===== src/rtl/esn_step_sequencer.sv =====
`default_nettype none
// ============================================================================
// Module      : esn_step_sequencer
// Description : Upstream/feedback stage of the reservoir PE. Stores the
//               synapse bank and reservoir state x(t), collects the serial
//               input samples u(t), enables the PE for PE_LAT cycles, captures
//               x(t+1) and hands it downstream with valid/ready.
// Revision    : 1.0 - initial release
// ============================================================================
module esn_step_sequencer #(
    parameter int WORD_LEN = 16,
    parameter int NEU_IN   = 8,
    parameter int NEU_OUT  = 4,
    parameter int PE_LAT   = 2
) (
    input  logic                                clk,
    input  logic                                rst,
    input  logic                                u_valid,
    output logic                                u_ready,
    input  logic [WORD_LEN-1:0]                 u_data,
    input  logic                                w_we,
    input  logic [4:0]                          w_addr,
    input  logic [WORD_LEN-1:0]                 w_data,
    input  logic                                clr_state,
    output logic                                pe_ce,
    output logic [WORD_LEN*NEU_IN-1:0]          pe_data,
    output logic [WORD_LEN*NEU_IN*NEU_OUT-1:0]  pe_weight,
    input  logic [WORD_LEN*NEU_OUT-1:0]         pe_q,
    output logic                                x_valid,
    input  logic                                x_ready,
    output logic [WORD_LEN*NEU_OUT-1:0]         x_data,
    output logic                                busy
);

    // Input samples fill the PE inputs not used by the state feedback
    localparam int U_WORDS = NEU_IN - NEU_OUT;
    localparam int N_SYN   = NEU_IN * NEU_OUT;
    localparam int CNT_W   = (U_WORDS > 1) ? $clog2(U_WORDS) : 1;
    localparam int RUN_W   = 4;

    localparam logic [CNT_W-1:0] c_CNT_LAST = CNT_W'(U_WORDS - 1);
    localparam logic [RUN_W-1:0] c_RUN_LAST = RUN_W'(PE_LAT - 1);

    typedef enum logic [1:0] {
        S_COLLECT = 2'd0,
        S_RUN     = 2'd1,
        S_OUTPUT  = 2'd2
    } state_t;

    state_t                r_state;
    state_t                w_state_nxt;
    logic [CNT_W-1:0]      r_cnt;
    logic [RUN_W-1:0]      r_run_cnt;
    logic [WORD_LEN-1:0]   r_u     [U_WORDS];
    logic [WORD_LEN-1:0]   r_x     [NEU_OUT];
    logic [WORD_LEN-1:0]   r_wbank [N_SYN];

    logic                  w_u_accept;
    logic                  w_run_done;
    logic                  w_w_allow;
    logic                  w_clr_ok;

    assign w_u_accept = u_valid && (r_state == S_COLLECT);
    assign w_run_done = (r_state == S_RUN) && (r_run_cnt == c_RUN_LAST);
    assign w_w_allow  = w_we && (r_state != S_RUN);
    assign w_clr_ok   = clr_state && (r_state == S_COLLECT) && (r_cnt == '0);

    // State register
    always_ff @(posedge clk) begin
        if (rst) begin
            r_state <= S_COLLECT;
        end else begin
            r_state <= w_state_nxt;
        end
    end

    // Next-state and control outputs; outputs are forced low while in reset
    always_comb begin
        w_state_nxt = r_state;
        u_ready     = 1'b0;
        pe_ce       = 1'b0;
        x_valid     = 1'b0;
        busy        = 1'b0;
        case (r_state)
            S_COLLECT: begin
                u_ready = !rst;
                if (w_u_accept && (r_cnt == c_CNT_LAST)) begin
                    w_state_nxt = S_RUN;
                end
            end
            S_RUN: begin
                pe_ce = !rst;
                busy  = !rst;
                if (w_run_done) begin
                    w_state_nxt = S_OUTPUT;
                end
            end
            S_OUTPUT: begin
                x_valid = !rst;
                if (x_ready) begin
                    w_state_nxt = S_COLLECT;
                end
            end
            default: begin
                w_state_nxt = S_COLLECT;
            end
        endcase
    end

    // Sample counter and PE latency counter
    always_ff @(posedge clk) begin
        if (rst) begin
            r_cnt     <= '0;
            r_run_cnt <= '0;
        end else begin
            if (w_u_accept) begin
                r_cnt <= (r_cnt == c_CNT_LAST) ? '0 : r_cnt + CNT_W'(1);
            end
            if (r_state == S_RUN) begin
                r_run_cnt <= w_run_done ? '0 : r_run_cnt + RUN_W'(1);
            end
        end
    end

    // Input sample buffer, written in arrival order
    always_ff @(posedge clk) begin
        if (rst) begin
            for (int i = 0; i < U_WORDS; i++) begin
                r_u[i] <= '0;
            end
        end else if (w_u_accept) begin
            r_u[r_cnt] <= u_data;
        end
    end

    // Synapse bank; writes during RUN are dropped so the PE sees stable weights
    always_ff @(posedge clk) begin
        if (rst) begin
            for (int i = 0; i < N_SYN; i++) begin
                r_wbank[i] <= '0;
            end
        end else if (w_w_allow) begin
            r_wbank[w_addr] <= w_data;
        end
    end

    // Reservoir state: captures PE output at the end of RUN, or clears between steps
    always_ff @(posedge clk) begin
        if (rst) begin
            for (int i = 0; i < NEU_OUT; i++) begin
                r_x[i] <= '0;
            end
        end else if (w_run_done) begin
            for (int i = 0; i < NEU_OUT; i++) begin
                r_x[i] <= pe_q[i*WORD_LEN +: WORD_LEN];
            end
        end else if (w_clr_ok) begin
            for (int i = 0; i < NEU_OUT; i++) begin
                r_x[i] <= '0;
            end
        end
    end

    generate
        for (genvar i = 0; i < U_WORDS; i++) begin : g_pe_data_u
            assign pe_data[i*WORD_LEN +: WORD_LEN] = r_u[i];
        end
        for (genvar i = 0; i < NEU_OUT; i++) begin : g_pe_data_x
            assign pe_data[(U_WORDS+i)*WORD_LEN +: WORD_LEN] = r_x[i];
            assign x_data[i*WORD_LEN +: WORD_LEN]            = r_x[i];
        end
        for (genvar i = 0; i < N_SYN; i++) begin : g_pe_weight
            assign pe_weight[i*WORD_LEN +: WORD_LEN] = r_wbank[i];
        end
    endgenerate

endmodule
`default_nettype wire


===== config.mk =====
export PLATFORM = asap7
export DESIGN_NAME = esn_step_sequencer
export DESIGN_NICKNAME = d
export VERILOG_FILES = /design/src/rtl/esn_step_sequencer.sv
export SDC_FILE = /design/constraint.sdc
export NUM_CORES = 1
export LEC_CHECK = 0
export BUFFER_PORTS_ARGS = -buffer_cell BUFx2_ASAP7_75t_R
export CAP_MARGIN = 25
export CORE_UTILIZATION = 59
export CORNER = WC
export DETAILED_ROUTE_END_ITERATION = 6
export GPL_ROUTABILITY_DRIVEN = 0
export GPL_TIMING_DRIVEN = 0
export PLACE_DENSITY = 0.93
export SYNTH_ARGS = -nofsm -noshare
export SYNTH_HDL_FRONTEND = slang
export SYNTH_SLANG_ARGS = --single-unit

===== constraint.sdc =====
# times in ps, capacitances in fF
create_clock -name clk -period 1170 [get_ports clk]
set_input_delay 58.5 -clock clk [delete_from_list [all_inputs] [get_ports clk]]
set_output_delay 58.5 -clock clk [all_outputs]
set_load 0.5 [all_outputs]

==> impl_metrics.json, run 1 <==
{
  "status": "finished, final reports clean",
  "slowest_stage": "BUFx2",
  "synth_most_common_cell": "INVx1",
  "crit_top_cell": "BUFx2",
  "worstMarginPinSlew_ps": 134.1,
  "cap_violations": 0,
  "placed_area_sq_um": 495.7,
  "cp.required_ps": 1112,
  "grt_pass1_vias": 34160,
  "min_delay_path_depth": 4,
  "finalClockSkew_ps": 13.95,
  "cts_setup_buffers": 0,
  "critical_path.max_stage_delay_ps": 81,
  "first_pass_iters": 5,
  "worst_slack_ps": 669.9,
  "fin_nets": 4723,
  "worst-path-max-fanout": 10,
  "finalCritPeriodShare": 0.4274,
  "io_pins": 815,
  "yosysUniqueCellTypes": 29,
  "route.m3.wl_um": 6759,
  "clockBufferDepth": 3,
  "die_h_um": 28.98,
  "drc": 0,
  "finalHoldViolCount": 0,
  "core_area_sq_um": 720.3,
  "wl_m4_um": 2572,
  "path_cells": "BUFx2 > BUFx4f > BUFx2 > BUFx2 > BUFx2 > NOR2x1 > BUFx2",
  "seq_area_sq_um": 189.0,
  "power_switching_mw": 0.2528,
  "cts_resized": 0,
  "hp-start": "pe_q[21]",
  "ant_nets": 0,
  "power.density_mw_per_mm2": 1972,
  "power_frac_clock": 0.378,
  "rsz0062_at_grt": "false",
  "fin_area_sq_um": 521.3,
  "num-fill-cells": 3252,
  "syn_area_sq_um": 429.5,
  "overflow": 0,
  "setup_viol": 0,
  "timing.slew.headroom": 0.5810,
  "async_flop_share": 0,
  "grt_max_degree": 26,
  "synth_top_area_frac": 0.4400,
  "start_util": 0.5962,
  "rows": 99,
  "n_antenna_cell": 0,
  "critPathTopFamily": "buffers and inverters",
  "cts_root_buf": "BUFx8",
  "htreeDepth": 2,
  "layout-drive-gt1-share": 0.3489,
  "drt_wl_total_um": 14230,
  "r2r_setup_slack_ps": 717,
  "min_to": "r_x[1][5]",
  "drt_iter0_markers": 888,
  "internal-power_mw": 0.7672,
  "grt_pass1_wl_um": 20120,
  "cts_buffers": 36,
  "arrival_ps": 442,
  "path_class": "in2out",
  "p_comb_frac": 0.102,
  "synth_commonest_cells": "INVx1 (652), DFFHQNx1 (648), NOR2x1 (531)",
  "synth_nets": 3737,
  "synth_top_area_cell": "DFFHQNx1",
  "p_leak_nw": 7869,
  "place_hpwl_um": 10210,
  "die_w_um": 28.98,
  "die-area_sq_um": 839.8,
  "p_seq_frac": 0.520,
  "worst_ir_drop_vdd_mv": 1.675,
  "viasPerCell": 7.850,
  "synth_flop_cell": "DFFHQNx1",
  "synth_seq_area_share": 0.4400,
  "yosysWarnings": 1,
  "cp.depth": 7,
  "fin_crit_ps": 500.1,
  "critPathBufInv": 6,
  "hold_slack_ps": 4.251,
  "place.port_buffers": 810,
  "clk-insertion-delay-late_ps": 137,
  "cts_tree": "built",
  "endpoint_kind": "output port",
  "setup-tns-final_ps": 0,
  "slew_violations": 0,
  "multi_input_area_sq_um": 173.7,
  "top_layer_used": "M7",
  "synthCells": 3630,
  "r2r_start": "r_state[0]",
  "reg2reg_to": "r_wbank[26][7]",
  "yosys-top-cells-area": "DFFHQNx1 (44%), AND4x1 (12%), NOR2x1 (11%)",
  "hold_class": "in2reg",
  "numClockSinks": 648,
  "ys_ff_latch": 648,
  "clkTransAtPathRegs_ps": 28,
  "start_kind": "input pin",
  "dr_total_vias": 38370,
  "wire_per_inst_um": 2.912,
  "preCtsSetupSlack_ps": 718.6,
  "switching_share": 0.2459,
  "r2r_cells": 7,
  "grt_use_total": 0.1937,
  "max_freq_mhz": 2000,
  "wl_m2_um": 4108,
  "avgSynthCellArea_sq_um": 0.1183,
  "syn_to_final_growth_pct": 21.38
}
## power by group through the flow
stage,sequential [mW],combinational (mW),clock (mW)
finish,0.534,0.105,0.388
floorplan,0.551,0.0645,0
global route,0.534,0.107,0.399
detailed placement,0.552,0.0951,0
CTS,0.535,0.102,0.385
global placement,0.552,0.0942,0
## worst min-delay path: stages
cell    delay (ps)
BUFx2           23
BUFx2           26
AO32x1          29
BUFx2           28
## layout by cell type, fill, tap and decap left out, types with 2 or more instances in the layout
master / Yosys / final
BUFx2: 414 / 1363
INVx1: 652 / 652
DFFHQNx1: 648 / 648
NOR2x1: 531 / 531
AND4x1: 514 / 514
AO21x1: 477 / 477
AO32x1: 64 / 64
AO21x2: 55 / 55
BUFx3: 50 / 50
OAI21x1: 49 / 49
OA21x2: 48 / 48
OR3x1: 34 / 34
BUFx16f: 0 / 32
AND3x1: 31 / 31
BUFx6f: 18 / 18
BUFx4f: 7 / 10
OR4x1: 9 / 9
INVx3: 1 / 7
NAND2x1: 6 / 6
AND2x2: 6 / 6
BUFx10: 0 / 6
BUFx8: 0 / 5
OR5x1: 4 / 4
INVx2: 3 / 3
BUFx24: 0 / 3
INVx5: 0 / 3
OR4x2: 2 / 2
INVx8: 0 / 2
## stage by stage
step / power (mW) / instances / utilization
after detailed placement: 0.6471 / 4688 / 0.6883
after floorplan: 0.6158 / 3630 / -
after global placement: 0.6461 / 4688 / 0.6883
after global routing: 1.040 / 4888 / 0.7237
after CTS: 1.021 / 4887 / 0.7236
final: 1.028 / 4888 / 0.7237
## cell type report
| class | instances | area share |
|---|---|---|
| clock buffer | 50 | 0.02705 |
| sequential | 648 | 0.3625 |
| buffer | 489 | 0.07289 |
| timing repair buffer | 948 | 0.1326 |
| inverter | 656 | 0.05519 |
| multi-input combinational | 1837 | 0.3333 |
| tap | 248 | 0.01387 |
| clock inverter | 12 | 0.002601 |
## routing by layer
metal,track usage,vias to the layer above
M1,-,13700
M2,0.4011,19350
M3,0.3994,4466
M4,0.09017,826
M5,0.05688,32
M6,0.001476,2
M7,0.0009337,-
## sequential cells by signal, indices dropped and copies added, names as in the netlist
signal,count
r_cnt,2
r_run_cnt,4
r_u,64
r_x,64
r_wbank,512
r_state,2
## repair_timing
item | 4_1_cts | 5_1_grt
hold buffers | 137 | 1
setup endpoints to repair | 0 | 0
endpoints found under the hold margin | 163 | 1
## kinds of logic after synthesis
group	after synthesis	synth area share
AOI/OAI and AO/OA	696	0.1534
xor gates and xnor gates	2	0.0007469
DFF	648	0.4400
buffers and inverters	1145	0.1555
and+or+nand+nor	1139	0.2504
## how the worst max path moves through the flow
stage,start,to
6_report,rst,u_ready
5_1_grt,rst,u_ready
4_1_cts,rst,u_ready
3_5_place_dp,rst,u_ready
3_3_place_gp,rst,u_ready
2_1_floorplan,r_state[1],r_x[0][0]
(Power assumes the default switching activity.)
==> inputs of run 2 (changes only) <==
ABC_AREA = 1   (was not set)
CORE_UTILIZATION = 55   (was 59)
PLACE_DENSITY = 0.88   (was 0.93)
clock period = 510 ps   (was 1170 ps; I/O delays follow)
==> run 2 against run 1 <==
Wire length decreased by 7.5%. Sequential share of layout area decreased by 0.94 points. Core utilization decreased by 3.3 points. Combinational power increased by 120%. Flip-flop and latch count unchanged. Via count decreased by 14%. Global-route usage decreased by 2.2 points. Critical path type is now reg2reg. Largest power group unchanged. Highest routed layer unchanged.
==> impl_metrics.json, run 2 <==
{
  "setup_viol": 0,
  "async_flop_share": 0,
  "hold_class": "in2reg",
  "die_h_um": 29.91,
  "slowest_stage": "DFFHQNx1",
  "synth_top_area_frac": 0.4409,
  "path_cells": "INVx1 > NAND2x2 > NAND3x2 > OAI21x1 > BUFx6f > OAI21x1",
  "multi_input_area_sq_um": 183.2,
  "rows": 103,
  "core_area_sq_um": 774.9,
  "overflow": 0,
  "worstMarginPinSlew_ps": 168.6,
  "n_antenna_cell": 0,
  "ys_ff_latch": 648,
  "die-area_sq_um": 894.8,
  "cap_violations": 0,
  "cts_root_buf": "BUFx8",
  "most-common-layout-cells": "BUFx2 (1319), INVx1 (681), OAI21x1 (673), DFFHQNx1 (648), NAND3x1 (513)",
  "status": "finished, final reports clean",
  "drc": 0,
  "yosysWarnings": 1,
  "rsz0062_at_grt": "false",
  "cts_tree": "built",
  "place.port_buffers": 797,
  "start_util": 0.5530,
  "synth_flop_cell": "DFFHQNx1",
  "cts_buffers": 37,
  "synth_seq_area_share": 0.4409,
  "num-fill-cells": 3130,
  "htreeDepth": 2,
  "finalHoldViolCount": 0,
  "critical_path.max_stage_delay_ps": 115,
  "layout-drive-gt1-share": 0.3601,
  "syn_area_sq_um": 428.5,
  "finalClockSkew_ps": 16.17,
  "viasPerCell": 7.306,
  "largest_reg_flops": 512,
  "cp.required_ps": 629,
  "first_pass_iters": 6,
  "crit_top_cell": "OAI21x1",
  "drt_iter0_markers": 588,
  "wire_per_inst_um": 2.913,
  "clk-insertion-delay-late_ps": 138,
  "critPathBufInv": 2,
  "critPathTopFamily": "simple AND/OR/NAND/NOR gates",
  "max_freq_mhz": 2013,
  "grt_pass1_vias": 30550,
  "ant_nets": 0,
  "worst-path-max-fanout": 10,
  "endpoint_kind": "flip-flop",
  "fin_crit_ps": 496.9,
  "synth_nets": 3159,
  "slew_violations": 0,
  "avgSynthCellArea_sq_um": 0.1404,
  "yosysUniqueCellTypes": 27,
  "layout_commonest_cell": "BUFx2",
  "timing.slew.headroom": 0.4732,
  "grt_use_total": 0.1715,
  "start_kind": "flip-flop",
  "worst_ir_drop_vdd_mv": 3.386,
  "fin_nets": 4338,
  "yosys-top-cells-area": "DFFHQNx1 (44%), NAND3x1 (19%), OAI21x1 (18%)",
  "synth_commonest_cells": "INVx1 (681), OAI21x1 (673), DFFHQNx1 (648)",
  "synth_top_area_cell": "DFFHQNx1",
  "regMostFlops": "r_wbank",
  "grt_pass1_wl_um": 18810,
  "p_leak_nw": 7785,
  "power.density_mw_per_mm2": 4377,
  "seq_area_sq_um": 189.0,
  "die_w_um": 29.91,
  "grt_max_degree": 24,
  "clkTransAtPathRegs_ps": 26,
  "numClockSinks": 648,
  "arrival_ps": 616,
  "io_pins": 815,
  "total_power_mw": 2.342,
  "setup-tns-final_ps": 0,
  "drt_wl_total_um": 13160,
  "syn_to_final_growth_pct": 24.86,
  "finalCritPeriodShare": 0.9742,
  "synthCells": 3052,
  "path_class": "reg2reg",
  "place_hpwl_um": 9513,
  "clockBufferDepth": 3,
  "dr_total_vias": 33010,
  "synth_most_common_cell": "INVx1",
  "reg_top3": "r_wbank (512), r_u (64), r_x (64)"
}
[run 2: through the flow]
stage	setup WS, ps	hold slack (ps)	cell area, sq um	std cells	utilization
2_1_floorplan	103.7	36.93	428.5	3052	-
3_3_place_gp	23.84	47.93	494.2	4107	0.6377
3_5_place_dp	18.51	48.05	494.2	4107	0.6377
4_1_cts	16.40	0.3820	534.8	4514	0.6901
5_1_grt	0.2876	2.758	535.1	4518	0.6905
6_report	13.14	10.03	535.1	4518	0.6905
[run 2: power breakdown]
part | switching (mW) | internal [mW]
combinational | 0.154 | 0.0699
clock | 0.423 | 0.479
sequential | 0.00720 | 1.20
[run 2: timing repair]
item	CTS	global route
setup buffers	3	4
setup endpoints to repair	1	32
endpoints found under the hold margin	166	0
gates resized for setup	0	1
pin swaps	0	3
hold buffers	336	0
[run 2: worst register-to-register path, stage by stage (launching register included)]
cell	delay, ps
DFFHQNx1	115
INVx1	45
NAND2x2	65
NAND3x2	67
OAI21x1	98
BUFx6f	68
OAI21x1	21
[run 2: area by class of cell]
type / count / share of cell area
Sequential cell: 648 / 0.3532
Tap cell: 258 / 0.01406
Clock buffer: 60 / 0.02779
Buffer: 305 / 0.04935
Clock inverter: 8 / 0.001853
Multi-Input combinational cell: 1416 / 0.3424
Timing Repair Buffer: 1140 / 0.1553
Inverter: 683 / 0.05602
[run 2: cell families after synthesis]
kind of cell,share of synthesized area
compound gates,0.1914
simple gates,0.2361
flops,0.4409
buf+inv,0.1315
[run 2: path summary, 6_finish.rpt]
check                     start         endpoint  slack (ps)  depth (start not counted)
setup reg to reg     r_state[0]  r_wbank[14][14]          13                          6
hold reg to reg   r_wbank[9][4]    r_wbank[9][4]          76                          1
setup / recovery     r_state[0]  r_wbank[14][14]          13                          6
hold / removal       u_data[14]       r_u[2][14]          10                          5
[run 2: metal layers]
layer / vias up / global-route usage / wire length, um
M7: - / 0 / 6
M6: 8 / 0.003045 / 28
M5: 14 / 0.05292 / 712
M4: 679 / 0.07371 / 2069
M3: 2961 / 0.3452 / 6212
M2: 17550 / 0.3666 / 4131
M1: 11790 / - / -
==> inputs of run 3 (changes only) <==
PLACE_DENSITY = not set   (was 0.88)
PLACE_DENSITY_LB_ADDON = 0.08   (was not set)
==> run 3 against run 2 <==
Die area stayed put. Global-route usage is 1.2 points lower. Sequential power hardly changed. Wire length is 6.9% lower. Via count is 4.7% lower. Cell area hardly changed. Register-to-register slack better by 9 ps.
==> impl_metrics.json, run 3 (synthesis gave the netlist of run 2 again) <==
{
  "status": "finished, final reports clean",
  "clk-insertion-delay-late_ps": 133,
  "numClockSinks": 648,
  "multi_input_area_sq_um": 183.2,
  "rows": 103,
  "reg_top3": "r_wbank (512), r_u (64), r_x (64)",
  "min_to": "r_x[1][7]",
  "p_leak_nw": 7781,
  "slew_violations": 0,
  "hold_class": "in2reg",
  "min_delay_path_depth": 6,
  "place_hpwl_um": 9123,
  "drc": 0,
  "cap_violations": 0,
  "io_pins": 815,
  "die_w_um": 29.91,
  "most-common-layout-cells": "BUFx2 (1318), INVx1 (681), OAI21x1 (673), DFFHQNx1 (648), NAND3x1 (513)",
  "cts_root_buf": "BUFx8",
  "setup_viol": 0,
  "htreeDepth": 2,
  "max_freq_mhz": 2050,
  "r2r_setup_slack_ps": 22,
  "finalHoldViolCount": 0,
  "startpoint": "r_state[0]",
  "reg2reg_to": "r_x[1][5]",
  "grt_use_total": 0.1596,
  "die-area_sq_um": 894.8,
  "ant_nets": 0,
  "clockBufferDepth": 3,
  "layout-drive-gt1-share": 0.3596,
  "die_h_um": 29.91,
  "drt_wl_total_um": 12260,
  "drt_iter0_markers": 568,
  "finalClockSkew_ps": 11.62,
  "instances_no_fill": 4515,
  "num-fill-cells": 4189,
  "regMostFlops": "r_wbank",
  "hp-start": "pe_q[23]",
  "critPathBufInv": 4,
  "grt_max_degree": 26,
  "layout_commonest_cell": "BUFx2",
  "largest_reg_flops": 512,
  "critical_path.max_stage_delay_ps": 112,
  "seq_area_sq_um": 189.0,
  "path_cells": "NOR2x2 > NAND2x1 > NOR2x1 > BUFx3 > BUFx3 > NAND2x1 > BUFx2 > OAI21x1 > BUFx2",
  "path_class": "reg2reg",
  "n_antenna_cell": 0,
  "slowest_stage": "DFFHQNx1",
  "start_util": 0.5530,
  "setup-tns-final_ps": 0,
  "clkTransAtPathRegs_ps": 26,
  "placed_area_sq_um": 494.2,
  "arrival_ps": 609,
  "worstMarginPinSlew_ps": 166.0,
  "endpoint_kind": "flip-flop",
  "critPathTopFamily": "buffers and inverters",
  "rsz0062_at_grt": "false",
  "syn_to_final_growth_pct": 24.79,
  "viasPerCell": 6.967,
  "fin_crit_ps": 487.8,
  "grt_pass1_wl_um": 17450,
  "overflow": 0,
  "cts_buffers": 36,
  "place.port_buffers": 797,
  "r2r_start": "r_state[0]",
  "fin_area_sq_um": 534.8,
  "wire_per_inst_um": 2.715,
  "start_kind": "flip-flop",
  "worst_ir_drop_vdd_mv": 2.654,
  "dr_total_vias": 31460,
  "r2r_cells": 9,
  "core_area_sq_um": 774.9,
  "cts_tree": "built",
  "fin_nets": 4338,
  "power.density_mw_per_mm2": 4349,
  "finalCritPeriodShare": 0.9565,
  "worst-path-max-fanout": 10,
  "dp_cells": 4107,
  "first_pass_iters": 6,
  "cp.required_ps": 631,
  "grt_pass1_vias": 28380,
  "timing.slew.headroom": 0.4814
}
[run 3: cell types whose count changed in the layout (fill, tap and decap cells not counted), moves of 2 or more]
cell / previous run / this run
BUFx10: 4 / 9
BUFx4f: 9 / 5
BUFx16f: 34 / 32
BUFx3: 90 / 88
[run 3: layout make-up]
class                      count  share of cell area
timing repair buffer        1141              0.1555
clock inverter                 9            0.001936
sequential                   648              0.3533
tap                          258             0.01407
clock buffer                  55             0.02710
multi-input combinational   1416              0.3426
buffer                       305             0.04935
inverter                     683             0.05606
[run 3: repair_timing]
action | CTS | global route
hold endpoints to repair | 165 | 5
setup buffers | 1 | 0
hold buffers | 339 | 4
gates resized for setup | 0 | 0
endpoints found under the setup margin | 1 | 0
[run 3: stage by stage]
step | hold slack, ps | utilization | total power, mW | setup slack (ps)
detailed placement | 48.32 | 0.6377 | 1.450 | 35.20
floorplan | 36.93 | - | 1.395 | 103.7
CTS | 0.1240 | 0.6897 | 2.326 | 27.60
global route | 0.1449 | 0.6901 | 2.367 | 6.923
global placement | 47.49 | 0.6377 | 1.450 | 32.48
finish | 5.088 | 0.6901 | 2.326 | 22.18
[run 3: how the worst max path moves through the flow]
stage	endpoint	slack [ps]	cells after the start
2_1_floorplan	r_cnt[1]	104	5
4_1_cts	pe_ce	28	5
3_5_place_dp	r_wbank[30][3]	35	7
5_1_grt	r_x[1][1]	7	10
3_3_place_gp	r_wbank[30][2]	32	7
6_report	r_x[1][5]	22	9
[run 3: per-layer routing]
metal | vias to the layer above | part of all wire | track usage | wire length (um)
M1 | 11790 | - | - | -
M2 | 16850 | 0.36 | 0.3631 | 4364
M3 | 2224 | 0.45 | 0.3053 | 5532
M4 | 578 | 0.14 | 0.07328 | 1745
M5 | 10 | 0.048 | 0.04220 | 591
M6 | 6 | 0.0018 | 0.002353 | 22
M7 | - | 0 | 0 | 0
[run 3: worst register-to-register path: cells and delay by family (launching register included)]
family          cells  stage delay (ps)
compound gates      1               18
buf+inv             4              179
flops               1              112
simple gates        4              166
[run 3: report_power, final]
part | internal [mW] | switching [mW]
clock | 0.473 | 0.416
combinational | 0.0699 | 0.150
sequential | 1.20 | 0.00681
